===== src/rtl/pipeline_pkg.sv =====
// Shared definitions for the MIPS pipeline front end: the bubble encoding,
// the fetch FSM states and the default reset PC.
package pipeline_pkg;

    localparam logic [31:0] NOP_INSTR        = 32'h0000_0000;
    localparam logic [31:0] DEFAULT_RESET_PC = 32'h0000_0000;

    typedef enum logic [0:0] {
        FETCH = 1'b0,
        DRAIN = 1'b1
    } fetch_state_e;

    // Instruction addresses are always word aligned.
    function automatic logic [31:0] align_word(input logic [31:0] addr);
        return {addr[31:2], 2'b00};
    endfunction

endpackage


===== src/rtl/if_fetch_stage_if.sv =====
// Ready/valid instruction-memory port: the fetch stage is the master and
// the memory is the slave.
interface if_fetch_stage_if;

    logic        imem_req;
    logic [31:0] imem_addr;
    logic        imem_ready;
    logic [31:0] imem_rdata;

    modport master (
        output imem_req,
        output imem_addr,
        input  imem_ready,
        input  imem_rdata
    );

    modport slave (
        input  imem_req,
        input  imem_addr,
        output imem_ready,
        output imem_rdata
    );

endinterface


===== src/rtl/if_fetch_stage_if_id_reg.sv =====
// IF/ID pipeline register. Priority: flush, then hold, then load, otherwise
// a bubble that keeps the last PC+4.
module if_id_reg #(
    parameter logic [31:0] NOP_INSTR = pipeline_pkg::NOP_INSTR
) (
    input  logic        clk,
    input  logic        rst_n,
    input  logic        flush_i,
    input  logic        write_i,
    input  logic        load_i,
    input  logic [31:0] instr_i,
    input  logic [31:0] pc_plus4_i,
    output logic        valid_o,
    output logic [31:0] instr_o,
    output logic [31:0] pc_plus4_o
);

    logic        valid_q;
    logic [31:0] instr_q;
    logic [31:0] pc_plus4_q;

    // IF/ID contents with flush > hold > load > bubble priority
    always_ff @(posedge clk or negedge rst_n) begin
        if (!rst_n) begin
            valid_q    <= 1'b0;
            instr_q    <= NOP_INSTR;
            pc_plus4_q <= 32'h0000_0000;
        end else if (flush_i) begin
            valid_q    <= 1'b0;
            instr_q    <= NOP_INSTR;
        end else if (!write_i) begin
            valid_q    <= valid_q;
            instr_q    <= instr_q;
            pc_plus4_q <= pc_plus4_q;
        end else if (load_i) begin
            valid_q    <= 1'b1;
            instr_q    <= instr_i;
            pc_plus4_q <= pc_plus4_i;
        end else begin
            valid_q    <= 1'b0;
            instr_q    <= NOP_INSTR;
        end
    end

    assign valid_o    = valid_q;
    assign instr_o    = instr_q;
    assign pc_plus4_o = pc_plus4_q;

endmodule


===== src/rtl/if_fetch_stage.sv =====
// Instruction fetch: PC register, next-PC selection and a two-state FSM that
// keeps the fetch address stable until an abandoned request has drained.
module if_fetch_stage #(
    parameter logic [31:0] RESET_PC  = pipeline_pkg::DEFAULT_RESET_PC,
    parameter logic [31:0] NOP_INSTR = pipeline_pkg::NOP_INSTR
) (
    input  logic                     clk,
    input  logic                     rst_n,
    input  logic                     pc_write,
    input  logic                     if_id_write,
    input  logic                     if_flush,
    input  logic                     pc_src,
    input  logic [31:0]              branch_target,
    if_fetch_stage_if.master         bus,
    output logic                     id_valid,
    output logic [31:0]              id_instr,
    output logic [31:0]              id_pc_plus4,
    output logic                     fetch_stall
);

    import pipeline_pkg::fetch_state_e;
    import pipeline_pkg::FETCH;
    import pipeline_pkg::DRAIN;
    import pipeline_pkg::align_word;

    fetch_state_e state_q;
    logic [31:0]  pc_q;
    logic [31:0]  pending_q;

    logic         redirect;
    logic [31:0]  target;
    logic         fetch_done;

    assign redirect   = !pc_src && pc_write;
    assign target     = align_word(branch_target);
    assign fetch_done = (state_q == FETCH) && bus.imem_ready;

    // PC, pending redirect target and fetch FSM
    always_ff @(posedge clk or negedge rst_n) begin
        if (!rst_n) begin
            state_q   <= FETCH;
            pc_q      <= RESET_PC;
            pending_q <= 32'h0000_0000;
        end else begin
            case (state_q)
                FETCH: begin
                    if (redirect && bus.imem_ready) begin
                        pc_q <= target;
                    end else if (redirect) begin
                        // request already issued; park the target until it drains
                        pending_q <= target;
                        state_q   <= DRAIN;
                    end else if (pc_write && bus.imem_ready) begin
                        pc_q <= pc_q + 32'd4;
                    end else begin
                        pc_q <= pc_q;
                    end
                end
                DRAIN: begin
                    if (bus.imem_ready) begin
                        pc_q    <= redirect ? target : pending_q;
                        state_q <= FETCH;
                    end else if (redirect) begin
                        pending_q <= target;
                    end else begin
                        pending_q <= pending_q;
                    end
                end
                default: begin
                    state_q <= FETCH;
                end
            endcase
        end
    end

    assign bus.imem_req  = rst_n;
    assign bus.imem_addr = pc_q;
    assign fetch_stall   = (state_q == DRAIN) || !bus.imem_ready;

    if_id_reg #(
        .NOP_INSTR (NOP_INSTR)
    ) u_if_id_reg (
        .clk        (clk),
        .rst_n      (rst_n),
        .flush_i    (if_flush),
        .write_i    (if_id_write),
        .load_i     (fetch_done && !redirect && pc_write),
        .instr_i    (bus.imem_rdata),
        .pc_plus4_i (pc_q + 32'd4),
        .valid_o    (id_valid),
        .instr_o    (id_instr),
        .pc_plus4_o (id_pc_plus4)
    );

endmodule


===== src/flat_wrapper.sv =====
// flat-port wrapper written by rule: the top's interface ports become plain ports
module if_fetch_stage_flat import pipeline_pkg::fetch_state_e; import pipeline_pkg::FETCH; import pipeline_pkg::DRAIN; import pipeline_pkg::align_word;
#(
    parameter logic [31:0] RESET_PC  = pipeline_pkg::DEFAULT_RESET_PC,
    parameter logic [31:0] NOP_INSTR = pipeline_pkg::NOP_INSTR
)
  (clk, rst_n, pc_write, if_id_write, if_flush, pc_src, branch_target, id_valid, id_instr, id_pc_plus4, fetch_stall, bus_imem_req, bus_imem_addr, bus_imem_ready, bus_imem_rdata);
  if_fetch_stage_if bus_i ();
  input  logic clk;
  input  logic rst_n;
  input  logic pc_write;
  input  logic if_id_write;
  input  logic if_flush;
  input  logic pc_src;
  input  logic [31:0] branch_target;
  output logic id_valid;
  output logic [31:0] id_instr;
  output logic [31:0] id_pc_plus4;
  output logic fetch_stall;
  output wire logic [$bits(bus_i.imem_req)-1:0] bus_imem_req;
  output wire logic [$bits(bus_i.imem_addr)-1:0] bus_imem_addr;
  input wire logic [$bits(bus_i.imem_ready)-1:0] bus_imem_ready;
  input wire logic [$bits(bus_i.imem_rdata)-1:0] bus_imem_rdata;
  assign bus_imem_req = bus_i.imem_req;
  assign bus_imem_addr = bus_i.imem_addr;
  assign bus_i.imem_ready = bus_imem_ready;
  assign bus_i.imem_rdata = bus_imem_rdata;
  if_fetch_stage #(.RESET_PC(RESET_PC), .NOP_INSTR(NOP_INSTR)) u_core (.clk(clk), .rst_n(rst_n), .pc_write(pc_write), .if_id_write(if_id_write), .if_flush(if_flush), .pc_src(pc_src), .branch_target(branch_target), .bus(bus_i), .id_valid(id_valid), .id_instr(id_instr), .id_pc_plus4(id_pc_plus4), .fetch_stall(fetch_stall));
endmodule

===== config.mk =====
export PLATFORM = ihp-sg13g2
export DESIGN_NAME = if_fetch_stage_flat
export DESIGN_NICKNAME = d
export VERILOG_FILES = /design/src/rtl/pipeline_pkg.sv /design/src/rtl/if_fetch_stage_if.sv /design/src/rtl/if_fetch_stage_if_id_reg.sv /design/src/rtl/if_fetch_stage.sv /design/src/flat_wrapper.sv
export SDC_FILE = /design/constraint.sdc
export NUM_CORES = 1
export LEC_CHECK = 0
export ABC_AREA = 1
export BUFFER_PORTS_ARGS = -buffer_cell sg13g2_buf_1
export CORE_UTILIZATION = 59
export DETAILED_ROUTE_END_ITERATION = 10
export GPL_TIMING_DRIVEN = 1
export MAX_ROUTING_LAYER = Metal4
export PLACE_DENSITY = 0.95
export RECOVER_POWER = 50
export SLEW_MARGIN = 10
export SYNTH_ARGS = -nofsm -noshare
export SYNTH_HDL_FRONTEND = slang
export SYNTH_SLANG_ARGS = --single-unit

===== constraint.sdc =====
create_clock -name clk -period 2.75 [get_ports clk]
set_input_delay 0.4125 -clock clk [delete_from_list [all_inputs] [get_ports clk]]
set_output_delay 0.4125 -clock clk [all_outputs]
set_load 0.02 [all_outputs]

Word-level counts from Yosys, hierarchy flattened
Cells that the tools add are included.
{"block": "op_classes", "add_sub_neg": 1, "eq_ne": 5, "muxes": 19, "bitwise": 2, "reduce_logical": 14}
{"op": "$mux W32", "count": 10}
{"op": "$pmux W32 S2", "count": 2}
{"op": "$add A32 B3 Y32 const B", "count": 1}
{"op": "$logic_and A1 B1 Y1", "count": 6}
{"op": "$mux W1", "count": 6}
{"op": "$ne A2 B2 Y1 const B", "count": 3}
{"op": "$ne A3 B3 Y1 const B", "count": 2}
{"op": "$reduce_and A3 Y1", "count": 2}
{"op": "$logic_not A1 Y1", "count": 3}
{"op": "$not A1 Y1", "count": 2}
{"op": "$pmux W1 S2", "count": 1}
{"op": "$reduce_and A2 Y1", "count": 1}
{"op": "$reduce_bool A2 Y1", "count": 1}
{"op": "$logic_or A1 B1 Y1", "count": 1}
{"block": "word_totals", "reg_bits": 130, "output_inout_bits": 99, "elab_cells": 47}

Logic depth before layout (Yosys ltp)
Gate-level depths: netlist (run 1).
{"block": "logic_depth", "word_depth": 8, "ltp_mapped": 14}

Cells and area by module
From an unflattened synthesis (run 1), not the netlist that was laid out.
{"block": "unflattened", "cells_unflattened": 765, "area_unflattened_um2": 12190.3}
{"mod": "if_fetch_stage", "n_inst": 1, "cells_per_inst": 487, "area_per_inst_um2": 6932.1, "seq_area_each_um2": 3184.3}
{"mod": "if_id_reg", "n_inst": 1, "cells_per_inst": 278, "area_per_inst_um2": 5258.1, "seq_area_each_um2": 3184.3}

Least setup slack after synthesis (run 1)
No wires, ideal clock.
{"block": "synth_timing", "kind": "register to register", "startpoint": "register u_core.pc_q[2] (netlist: u_core.bus.imem_addr[2])", "endpoint": "register u_core.pc_q[30] (netlist: u_core.bus.imem_addr[30])", "setup_ps": 122, "arrival_ps": 1377, "required_time_ps": 2628, "setup_slack_ps": 1251, "path_stages_with_launch": 14, "n_path_buf": 2, "period_less_slack_ps": 1499, "cell_sequence": "dfrbpq_1 -> buf_8 -> nand2_2 -> nor2b_2 -> nand3_1 -> buf_4 -> nor3_2 -> nand4_1 -> nor3_2 -> nand2_1 -> nand2_1 -> nand3_1 -> nand2_2 -> a21oi_2"}
{"block": "synth_between", "elab_chain_len": 5}
{"element": "start: declaration", "line": "if_fetch_stage.sv:27", "text": "logic [31:0] pc_q;"}
{"element": "start signal: assignment", "line": "if_fetch_stage.sv:48", "text": "pc_q <= target;"}
{"element": "start signal: assignment", "line": "if_fetch_stage.sv:54", "text": "pc_q <= pc_q + 32'd4;"}
{"element": "start signal: assignment", "line": "if_fetch_stage.sv:56", "text": "pc_q <= pc_q;"}
{"element": "$add A32 B3 Y32", "line": "if_fetch_stage.sv:54"}
{"element": "$mux W32", "line": "if_fetch_stage.sv:53", "text": "end else if (pc_write && bus.imem_ready) begin"}
{"element": "$mux W32", "line": "if_fetch_stage.sv:49", "text": "end else if (redirect) begin"}
{"element": "$mux W32", "line": "if_fetch_stage.sv:47", "text": "if (redirect && bus.imem_ready) begin"}
{"element": "$pmux W32 S2", "line": "if_fetch_stage.sv:45", "text": "case (state_q)"}
No other way between the ends. The select of a mux whose other input is x is not followed.
A chain may end at the register's enable or synchronous reset.

Final worst setup path (run 1)
{"block": "layout_timing", "startpoint": "register u_core.pc_q[2] (netlist: u_core.bus.imem_addr[2])", "endpoint": "register u_core.pc_q[15] (netlist: u_core.bus.imem_addr[15])"}
The elaborated chain is that of the path after synthesis.

==> impl_results.md, run 1 <==
* Clock sinks at 130
* Area growth syn-to-layout at 24.7%
* Hold_buf cts at 0
* Initial antenna violation count at 0
* Hold Crit Class: in2reg
* Routed vias/inst at between 6 and 7
* Top layer reached by signal wires: Metal4
* Crit Path Category: reg2reg
* Worst flop-to-flop path endpoint: u_core.bus.imem_addr[15]
* HP Start: bus_imem_rdata[8]
* CP required at 2.98 ns
* Nets at 1107
* Syn avg cell area at 15.1 um^2
* Crit. End Element: register
* Metal2 wire length at about 14000 um
* Sw power at 0.00165 W
* Library cells used by synthesis at 26
* Pwr dens at between 400 and 500 mW/mm^2
* Worst r2r src: u_core.bus.imem_addr[2]
* Tap cells at 0
* Final worst-path setup slack at approximately 0.76 ns
* Final setup TNS at 0 ns
* Syn_nets at 857
* Std cell rows at 37
* H-tree depth at 5
* TritonCTS Buffers at 49
* Commonest non-fill, non-tap cells in the layout: 249 x buf_1, 130 x dfrbpq_1, 128 x inv_1, 125 x o21ai_1, 109 x nand2_1
* Die X-Extent at 177 um
* Total GRT Usage at 18.2%
* Antenna Nets Post-Route at 0
* Chip Height at between 150 and 200 um
* Pins Over Slew Limit at 0
* Leakage power at about 440 nW
* Minimum hold slack at 0.214 ns
* Most common cell after layout, fill and taps aside: buf_1
* Min-Delay Path Depth at 3
* Clock Tree Buf Depth at 3
* Clock Skews at ~0.015 ns
* Crit start category: register
* Fmax at 0.501 GHz
* Routed length on Metal4 at between 3000 and 4000 um
* CP max FO at 7
* Yosys reg bits at 130
* Slew @ Worst Pin at roughly 0.38 ns
* Synth Cell Area at 0.0118 mm^2
* 1st-iter DRT viols at 640
* 1st-pass router iterations at 5
* Initial core utilization at around three fifths
* Crit path DAT at 2.23 ns
* Minimum clock period after layout at between 1.5 and 2 ns
* # Post-CTS Setup Buffers at 0
* Peak supply drop at 12900 uV
* Relative slew slack at 85.0%
* Int Pwr at roughly 0.005 W
* Fin util at around 75%
* Clock slew at reported path FFs at 0.03 ns
* Global-route wire length before repair at between 40000 and 50000 um
* Multi-input logic area at roughly 0.0044 mm^2
* Largest net degree at the start of global routing at 17
* Setup violators final at 0
* Reg2reg setup slack at 0.76 ns
* Metal3 wire length at 12800 um
* Cell count of the worst reg-to-reg path at 12
* N_diodes at 0
* WHS Endpoint: u_core.u_if_id_reg.instr_o[8]
* DRC at 0
* Hold Vio Cnt, Final at 0
* Total of max-cap violations at 0
* Vias at between 6000 and 7000
* Ys Warns at 1
* Failing checks: fanout limit
* Vias in the first global route at around 6600
* Post-DP HPWL at roughly 21000 um
* # IOs at 170
* Core Region at approximately 0.020 mm^2
* Max-fanout violation count at 1
* Status: finished with violations
* DR WL/cell at ~29 um
* Setup WS pre-CTS at just over 0.8 ns
* Share of cells above drive strength 1 at ~5.6%
* Clock share of power at 36.1%
* Clock Latency Late Sink at 0.37 ns
* Synth Instances at 786
* Unrepaired setup endpoints after global routing: false
* Fillers at approximately 730
* Sequential area share after synthesis at 53.8%
* Die ar. at approximately 0.031 mm^2
* Placed insts at between 900 and 1000
* CTS tree: done
* Flop pwr share at a little under half
* Combinational fraction of design power at approximately 16%
* Root Buffer: buf_8
* Grt total ovfl at 0
* Finished Layout Cells at a little over 1000
* Net Sw Frac at about a quarter
* Reg area at ~0.0064 mm^2
* DRT Wirelength at approximately 30000 um
* GP Congestion at roughly 0.63
* Part of the cycle the worst path needs at 72.5%
* IO buf count at roughly 170
* Resize count post-CTS at 0
flip-flops by register name, indices dropped and copies added, names as in the netlist:
register                       cells
u_core.pending_q                  32
u_core.u_if_id_reg.pc_plus4_o     32
u_core.state_q                     1
u_core.u_if_id_reg.valid_o         1
u_core.u_if_id_reg.instr_o        32
u_core.bus.imem_addr              32
power groups by stage:
stage	sequential, W	clock (W)	combinational [W]
6_report	0.00321	0.00244	0.00111
5_1_grt	0.00324	0.00254	0.00121
4_1_cts	0.00321	0.00244	0.00110
3_5_place_dp	0.00321	0	0.00104
3_3_place_gp	0.00320	0	0.00100
2_1_floorplan	0.00334	0	0.000488
logic make-up after synthesis:
| group | count (synthesis) | share of synthesized area (%) |
|---|---|---|
| and+or+nand+nor | 210 | 13.9 |
| buffers and inverters | 176 | 9.11 |
| xor gates and xnor gates | 20 | 2.45 |
| DFF | 130 | 53.8 |
| muxes | 13 | 1.99 |
| AOI/OAI and AO/OA | 237 | 18.7 |
per-layer routing:
layer	global-route usage (%)	vias to the layer above
Metal1	-	3146
Metal2	32.7	3065
Metal3	18.9	522
Metal4	2.75	0
Metal5	-	-
Yosys cell counts:
cell type | count | area, um^2
nand3_1 | 12 | 109
buf_2 | 4 | 36.3
xor2_1 | 1 | 14.5
mux2_1 | 13 | 236
a21oi_2 | 3 | 43.5
buf_1 | 44 | 319
nor2_1 | 54 | 392
nand4_1 | 6 | 65.3
nor3_1 | 10 | 90.7
nand2_2 | 3 | 32.7
xnor2_1 | 19 | 276
dfrbpq_1 | 130 | 6370
a22oi_1 | 14 | 152
nor3_2 | 2 | 32.7
o21ai_1 | 125 | 1130
nor2b_2 | 1 | 12.7
nand2_1 | 109 | 791
buf_8 | 1 | 23.6
nand2b_1 | 9 | 81.6
nand3b_1 | 1 | 12.7
a21o_1 | 8 | 102
a21oi_1 | 87 | 789
inv_1 | 126 | 686
and3_1 | 1 | 12.7
buf_4 | 1 | 14.5
and2_1 | 2 | 18.1
worst max-delay path, stage by stage, from the launching register on:
cell and delay (ns):
dfrbpq_1 0.29, nand2_2 0.10, nor2b_2 0.07, nand3_1 0.22, nor2_1 0.26, nand2_1 0.17, nor2_1 0.18, nand2_2 0.10
o21ai_1 0.12, nand2b_1 0.13, nand2_1 0.08, nand3_1 0.07, a22oi_1 0.08
how the worst max path moves through the flow:
stage | from | endpoint | cells after the start
2_1_floorplan | u_core.bus.imem_addr[2] | u_core.bus.imem_addr[30] | 13
3_3_place_gp | bus_imem_ready | u_core.u_if_id_reg.instr_o[26] | 10
3_5_place_dp | bus_imem_ready | u_core.u_if_id_reg.instr_o[23] | 10
4_1_cts | u_core.bus.imem_addr[2] | u_core.bus.imem_addr[15] | 12
5_1_grt | u_core.bus.imem_addr[2] | u_core.bus.imem_addr[15] | 12
6_report | u_core.bus.imem_addr[2] | u_core.bus.imem_addr[15] | 12
cell type report:
type,instances,area share (%)
clock inverter,2,0.0737
inverter,126,4.64
clock buffer,49,10.2
multi-input combinational,480,29.8
timing repair buffer,249,12.2
sequential,130,43.1
metrics by stage:
step	cell area, um^2	total power, W
3_5_place_dp	13300	0.00425
3_3_place_gp	13300	0.00420
5_1_grt	14800	0.00699
2_1_floorplan	11800	0.00383
6_report	14800	0.00677
4_1_cts	14800	0.00675
Note: power is estimated with default switching activity, not from simulation.
==> inputs of run 2 (changes only) <==
- ABC_AREA: 1 -> 0
- CORE_UTILIZATION: 59 -> 49
- PLACE_DENSITY: 0.95 -> 0.88
- clock period: 2.75 -> 1.7 ns (I/O delays scaled with it)
==> run 2 against run 1 <==
The run still ends with fanout limit unresolved; setup slack lost 0.69 ns; synthesized cell count shrank 14%; first-iteration DRC count grew 33%; critical endpoint is now u_core.u_if_id_reg.pc_plus4_o[18]; largest power group unchanged.
==> impl_results.md, run 2 <==
* Status: finished with violations (unchanged)
* Failing checks: fanout limit (unchanged)
* Cell count of the worst reg-to-reg path at 6 (was 12)
* CP max FO at 7 (unchanged)
* Main synth FF type: dfrbpq_1 (unchanged)
* Area growth syn-to-layout at 25.1% (was 24.7%)
* Relative slew slack at 83.0% (was 85.0%)
* Net Sw Frac at 23.2% (was 24.4%)
* Fmax at 0.612 GHz (was 0.501 GHz)
* Root Buffer: buf_8 (unchanged)
* Vias in the first global route at 6208 (was 6575)
* Sw power at 0.00249 W (was 0.00165 W)
* TritonCTS Buffers at 49 (unchanged)
* Hold Vio Cnt, Final at 0 (unchanged)
* Sequential area share after synthesis at 53.8% (about the same)
* Synth Cell Area at 0.0118 mm^2 (about the same)
* Clock slew at reported path FFs at 0.03 ns (about the same)
* Routed vias/inst at 6.95 (was 6.50)
* Final setup TNS at 0 ns (unchanged)
* Clock Tree Buf Depth at 3 (unchanged)
* Vias at 6498 (was 6733)
* Metal2 wire length at 15700 um (was 13900 um)
* Syn avg cell area at 17.6 um^2 (was 15.1 um^2)
* DRC at 0 (unchanged)
* CP required at 1.94 ns (was 2.98 ns)
* Part of the cycle the worst path needs at 96.1% (was 72.5%)
* Yosys reg bits at 130 (unchanged)
* Finished Layout Cells at 935 (was 1036)
* DRT Wirelength at 31000 um (was 30400 um)
* Clock Skews at 0.00600 ns (was 0.0148 ns)
* Tap cells at 0 (unchanged)
* Pins Over Slew Limit at 0 (unchanged)
* Combinational fraction of design power at 15.3% (was 16.4%)
* 1st-pass router iterations at 5 (unchanged)
* CTS tree: done (unchanged)
* Simple-Gate Fraction of Synth Area at 13.9% (about the same)
* Slew @ Worst Pin at 0.427 ns (was 0.377 ns)
* Clock Latency Late Sink at 0.37 ns (about the same)
* Int Pwr at 0.00824 W (was 0.00511 W)
* Crit. End Element: register (unchanged)
* DR WL/cell at 33.2 um (was 29.4 um)
* Chip Height at 190 um (was 177 um)
* Synth Instances at 674 (was 786)
* Clock sinks at 130 (unchanged)
* Top-count cell post-synth: dfrbpq_1 (unchanged)
* IO buf count at 167 (unchanged)
* Unrepaired setup endpoints after global routing: false (unchanged)
* Antenna Nets Post-Route at 0 (unchanged)
* Total of max-cap violations at 0 (unchanged)
* Placed insts at 884 (was 985)
* Die X-Extent at 190 um (was 177 um)
* Crit path DAT at 1.87 ns (was 2.23 ns)
* Largest net degree at the start of global routing at 17 (unchanged)
* Initial antenna violation count at 0 (unchanged)
* Peak supply drop at 9800 uV (was 12900 uV)
* Clock share of power at 36.5% (was 36.1%)
* 1st-iter DRT viols at 854 (was 640)
* GP Congestion at 0.616 (was 0.627)
* Top layer reached by signal wires: Metal4 (unchanged)
* Minimum clock period after layout at 1.63 ns (was 1.99 ns)
* Routed length on Metal4 at 2810 um (was 3760 um)
* N_diodes at 0 (unchanged)
* Total GRT Usage at 15.7% (was 18.2%)
* Die ar. at 0.0363 mm^2 (was 0.0312 mm^2)
* Hold_buf cts at 0 (unchanged)
* Ys Warns at 1 (unchanged)
* Min-Delay Path Depth at 3 (unchanged)
* Library cells used by synthesis at 32 (was 26)
* Share of cells above drive strength 1 at 7.06% (was 5.60%)
* Post-DP HPWL at 22500 um (was 20700 um)
* Mux contribution to synthesized area at 5.82% (was 1.99%)
* Largest family of logic cells by synthesized area: compound AO/OA/AOI/OAI gates (unchanged)
* Max-fanout violation count at 1 (unchanged)
* Area leader, netlist: dfrbpq_1 (unchanged)
* Nets at 1006 (was 1107)
* Commonest non-fill, non-tap cells in the layout: 256 x buf_1, 130 x dfrbpq_1, 67 x inv_1, 58 x a21oi_1, 53 x a22oi_1 (was 249 x buf_1, 130 x dfrbpq_1, 128 x inv_1, 125 x o21ai_1, 109 x nand2_1)
* Top-area cell type share of the netlist area at 53.8% (about the same)
* H-tree depth at 5 (unchanged)
* Synth cell count leaders: 130 x dfrbpq_1, 65 x inv_1, 58 x a21oi_1 (was 130 x dfrbpq_1, 126 x inv_1, 125 x o21ai_1)
* Compound-Gate Fraction of Synth Area at 15.4% (was 18.7%)
* Pwr dens at 724 mW/mm^2 (was 458 mW/mm^2)
* XOR/XNOR share of the synthesized area at 3.56% (was 2.45%)
* Most common cell after layout, fill and taps aside: buf_1 (unchanged)
* Metal3 wire length at 12500 um (was 12800 um)
* Global-route wire length before repair at 46400 um (about the same)
* Hold Crit Class: in2reg (unchanged)
* Grt total ovfl at 0 (unchanged)
* Flop pwr share at 48.1% (was 47.5%)
* Synth top area cells: dfrbpq_1 54%, mux2_1 5.8%, a22oi_1 4.9%, a21oi_1 4.4%, o21ai_1 3.2% (was dfrbpq_1 54%, o21ai_1 9.6%, nand2_1 6.7%, a21oi_1 6.7%, inv_1 5.8%)
* Leakage power at 655 nW (was 442 nW)
* Std cell rows at 40 (was 37)
* # IOs at 170 (unchanged)
* Syn_nets at 745 (was 857)
* Core Region at 0.0234 mm^2 (was 0.0197 mm^2)
* Setup violators final at 0 (unchanged)
* Initial core utilization at 50.5% (was 60.0%)
* Crit Path Category: reg2reg (unchanged)
* Crit start category: register (unchanged)
## run 2: worst max-delay path: stages (launching register included)
cell	delay [ns]
dfrbpq_1	0.27
nand3_1	0.25
nor3_2	0.31
buf_1	0.19
nand3_1	0.22
xor2_1	0.17
a21oi_1	0.10
## run 2: timing repair
item | CTS | global route
endpoints found under the setup margin | 0 | 3
gates resized for setup | 0 | 2
setup buffers | 0 | 0
## run 2: per-layer routing
layer,global-route usage [%],vias to the layer above
Metal5,-,-
Metal4,0.971,0
Metal3,15.9,451
Metal2,30.1,3061
Metal1,-,2986
## run 2: worst paths after layout
check | from | slack, ns | endpoint
setup reg to reg | u_core.bus.imem_addr[13] | 0.07 | u_core.u_if_id_reg.pc_plus4_o[18]
min in group asynchronous | rst_n | 0.34 | u_core.pending_q[6]
hold reg to reg | u_core.pending_q[1] | 0.29 | u_core.pending_q[1]
setup / recovery | u_core.bus.imem_addr[13] | 0.07 | u_core.u_if_id_reg.pc_plus4_o[18]
hold / removal | branch_target[14] | 0.06 | u_core.pending_q[14]
max in group asynchronous | rst_n | 0.70 | u_core.u_if_id_reg.pc_plus4_o[27]
## run 2: area by class of cell
class,count,area [um^2]
inverter,65,354
timing repair buffer,266,1970
fill,1088,8630
clock buffer,49,1500
sequential,130,6370
clock inverter,2,10.9
multi-input combinational,423,4600
## run 2: power by group through the flow
stage                     clock network (W)  registers, W  logic (W)
after global placement                    0       0.00514    0.00157
final                               0.00392       0.00516    0.00164
after detailed placement                  0       0.00517    0.00160
after floorplan                           0       0.00536   0.000798
after global routing                0.00407       0.00520    0.00180
after CTS                           0.00391       0.00515    0.00165
## run 2: kinds of logic after synthesis
| group | Yosys count |
|---|---|
| AOI/OAI and AO/OA | 178 |
| and+or+nand+nor | 178 |
| DFF | 130 |
| buffers and inverters | 121 |
| muxes | 38 |
| xor gates and xnor gates | 29 |
## run 2: through the flow
| step | util [%] | worst slack [ns] | area [um^2] | hold slack, ns | total power (W) |
|---|---|---|---|---|---|
| floorplan | - | 0.318 | 11800 | 0.258 | 0.00615 |
| global placement | 56.8 | 0.230 | 13300 | 0.267 | 0.00671 |
| detailed placement | 56.8 | 0.167 | 13300 | 0.285 | 0.00677 |
| CTS | 63.3 | 0.0777 | 14800 | 0.0459 | 0.0107 |
| global route | 63.2 | 0.0248 | 14800 | 0.0454 | 0.0111 |
| finish | 63.2 | 0.0664 | 14800 | 0.0588 | 0.0107 |
==> inputs of run 3 (changes only) <==
--- a/config.mk
+++ b/config.mk
@@ -6,5 +6,4 @@
 export NUM_CORES = 1
 export LEC_CHECK = 0
-export ABC_AREA = 0
 export BUFFER_PORTS_ARGS = -buffer_cell sg13g2_buf_1
 export CORE_UTILIZATION = 49
@@ -13,5 +12,4 @@
 export MAX_ROUTING_LAYER = Metal4
 export PLACE_DENSITY = 0.88
-export RECOVER_POWER = 50
 export SLEW_MARGIN = 10
 export SYNTH_ARGS = -nofsm -noshare
==> constraint.sdc (replaced) <==
create_clock -name clk -period 1.7 [get_ports clk]
set_input_delay 0.255 -clock clk [delete_from_list [all_inputs] [get_ports clk]]
set_output_delay 0.255 -clock clk [all_outputs]
set_load 0.05 [all_outputs]
==> run 3 against run 2 <==
The run still ends with fanout limit unresolved; clock-buffer cell count unchanged; cell count increased by 0.43%; via count down 0.97%; sequential power hardly changed; power grew 4.5%; clock power about the same; first-iteration DRC count down 31%; combinational power increased by 27%; clock skew grew 0.00089 ns; sequential cell count is the same; critical endpoint unchanged; largest power group unchanged.
==> impl_results.md, run 3 (synthesis gave the netlist of run 2 again) <==
* Global-route wire length before repair at 45900 um (was 46400 um)
* N_diodes at 0 (unchanged)
* Clock slew at reported path FFs at 0.02 ns (was 0.03 ns)
* Routed vias/inst at 6.85 (was 6.95)
* IO buf count at 167 (unchanged)
* Tap cells at 0 (unchanged)
* Crit start category: register (unchanged)
* Failing checks: fanout limit (unchanged)
* CTS tree: done (unchanged)
* Leakage power at 655 nW (about the same)
* Crit Path Category: reg2reg (unchanged)
* Slew @ Worst Pin at 0.359 ns (was 0.427 ns)
* 1st-iter DRT viols at 587 (was 854)
* Minimum clock period after layout at 1.57 ns (was 1.63 ns)
* DRC at 0 (unchanged)
* Hold Vio Cnt, Final at 0 (unchanged)
* Clock Tree Buf Depth at 3 (unchanged)
* Antenna Nets Post-Route at 0 (unchanged)
* Commonest non-fill, non-tap cells in the layout: 251 x buf_1, 130 x dfrbpq_1, 67 x inv_1, 58 x a21oi_1, 53 x a22oi_1 (was 256 x buf_1, 130 x dfrbpq_1, 67 x inv_1, 58 x a21oi_1, 53 x a22oi_1)
* Nets at 1010 (was 1006)
* # IOs at 170 (unchanged)
* Fin util at 63.5% (was 63.2%)
* GP Congestion at 0.616 (about the same)
* Crit path to: u_core.u_if_id_reg.pc_plus4_o[18] (unchanged)
* Fmax at 0.639 GHz (was 0.612 GHz)
* Pins Over Slew Limit at 0 (unchanged)
* Worst stage delay on the critical path at 0.29 ns (was 0.31 ns)
* Total GRT Usage at 15.5% (was 15.7%)
* Chip Height at 190 um (unchanged)
* Setup violators final at 0 (unchanged)
* Largest net degree at the start of global routing at 17 (unchanged)
* 1st-pass router iterations at 5 (unchanged)
* Grt total ovfl at 0 (unchanged)
* Worst r2r src: u_core.bus.imem_addr[3] (was u_core.bus.imem_addr[13])
* Final worst-path setup slack at 0.134 ns (was 0.0664 ns)
* Initial core utilization at 50.5% (unchanged)
* Core Region at 0.0234 mm^2 (unchanged)
* Post-DP HPWL at 22700 um (was 22500 um)
* Status: finished with violations (unchanged)
* Clock Skews at 0.00689 ns (was 0.00600 ns)
* Setup WS pre-CTS at 0.141 ns (was 0.167 ns)
* Cell count of the worst reg-to-reg path at 7 (was 6)
* Die X-Extent at 190 um (unchanged)
* Crit. End Element: register (unchanged)
* Crit path from: u_core.bus.imem_addr[3] (was u_core.bus.imem_addr[13])
* CP required at 1.94 ns (about the same)
* Die ar. at 0.0363 mm^2 (unchanged)
* CP Cell Sequence: nand4_1 -> buf_1 -> buf_1 -> nor2_1 -> nand3_1 -> xor2_1 -> a21oi_1 (was nand3_1 -> nor3_2 -> buf_1 -> nand3_1 -> xor2_1 -> a21oi_1)
* Initial antenna violation count at 0 (unchanged)
* Worst flop-to-flop path endpoint: u_core.u_if_id_reg.pc_plus4_o[18] (unchanged)
* Vias at 6435 (was 6498)
* Crit path DAT at 1.80 ns (was 1.87 ns)
* Share of cells above drive strength 1 at 7.88% (was 7.06%)
* Clock Latency Late Sink at 0.37 ns (about the same)
* Area growth syn-to-layout at 25.6% (was 25.1%)
* Total of max-cap violations at 0 (unchanged)
* Relative slew slack at 85.7% (was 83.0%)
* Max-fanout violation count at 1 (unchanged)
* Root Buffer: buf_8 (unchanged)
* Top cell by count, worst path: buf_1 (was nand3_1)
* Part of the cycle the worst path needs at 92.1% (was 96.1%)
* H-tree depth at 5 (unchanged)
* DR WL/cell at 32.5 um (was 33.2 um)
* CP max FO at 7 (unchanged)
* Placed inst area at 0.0133 mm^2 (about the same)
* Most common cell after layout, fill and taps aside: buf_1 (unchanged)
* Std cell rows at 40 (unchanged)
* Final instance area at 0.0149 mm^2 (was 0.0148 mm^2)
* Peak supply drop at 11200 uV (was 9800 uV)
* Vias in the first global route at 6247 (was 6208)
* Clock sinks at 130 (unchanged)
* Hold Crit Class: in2reg (unchanged)
* DRT Wirelength at 30600 um (was 31000 um)
* Pwr dens at 753 mW/mm^2 (was 724 mW/mm^2)
* Reg2reg setup slack at 0.13 ns (was 0.07 ns)
* TritonCTS Buffers at 49 (unchanged)
* Slowest CP cell: nor2_1 (was nor3_2)
[run 3: cell types whose count changed in the layout (fill, tap and decap cells not counted), sizes merged]
cell  change
buf       +4
[run 3: worst min-delay path by stage]
stage,start,end,slack [ns],depth (start not counted)
after global routing,bus_imem_rdata[15],u_core.u_if_id_reg.instr_o[15],0.06,3
final,branch_target[7],u_core.pending_q[7],0.06,3
after detailed placement,u_core.pending_q[0],u_core.pending_q[0],0.28,1
after CTS,branch_target[7],u_core.pending_q[7],0.05,3
after global placement,u_core.pending_q[0],u_core.pending_q[0],0.27,1
after floorplan,u_core.pending_q[0],u_core.pending_q[0],0.26,1
[run 3: cell type report]
cell class,count,area (um^2)
Clock buffer,49,1500
Timing Repair Buffer,270,2040
Sequential cell,130,6370
Multi-Input combinational cell,423,4600
Clock inverter,2,10.9
Inverter,65,354
Fill cell,1080,8560
[run 3: critical path, delay by kind of cell, from the launching register on]
family	cells	cell delay (ns)
AOI/OAI and AO/OA	1	0.09
xor gates and xnor gates	1	0.15
buffers and inverters	2	0.30
DFF	1	0.26
and+or+nand+nor	3	0.66
[run 3: timing repair]
| item | CTS | global route |
|---|---|---|
| setup buffers | 0 | 3 |
| setup endpoints to repair | 0 | 2 |
| gates resized for setup | 0 | 1 |
| hold buffers | 0 | 0 |
[run 3: through the flow]
stage | total power, W | std cells | TNS (ns) | hold slack [ns]
finish | 0.0112 | 939 | 0 | 0.0633
global route | 0.0116 | 939 | -0.00202 | 0.0576
CTS | 0.0112 | 936 | 0 | 0.0544
detailed placement | 0.00724 | 885 | 0 | 0.278
global placement | 0.00718 | 884 | 0 | 0.267
floorplan | 0.00663 | 674 | 0 | 0.258
[run 3: routing by layer]
layer   wire, um  vias to the layer above  track usage, %
Metal1         -                     3008               -
Metal2     15500                     3021            29.1
Metal3     12500                      406            15.9
Metal4      2590                        0            1.22
Metal5         0                        -               -
[run 3: power breakdown]
group | total [W] | switching [W] | internal (W)
sequential | 0.00517 | 0.000303 | 0.00487
clock | 0.00395 | 0.00116 | 0.00279
combinational | 0.00208 | 0.00150 | 0.000583
total | 0.0112 | 0.00296 | 0.00824
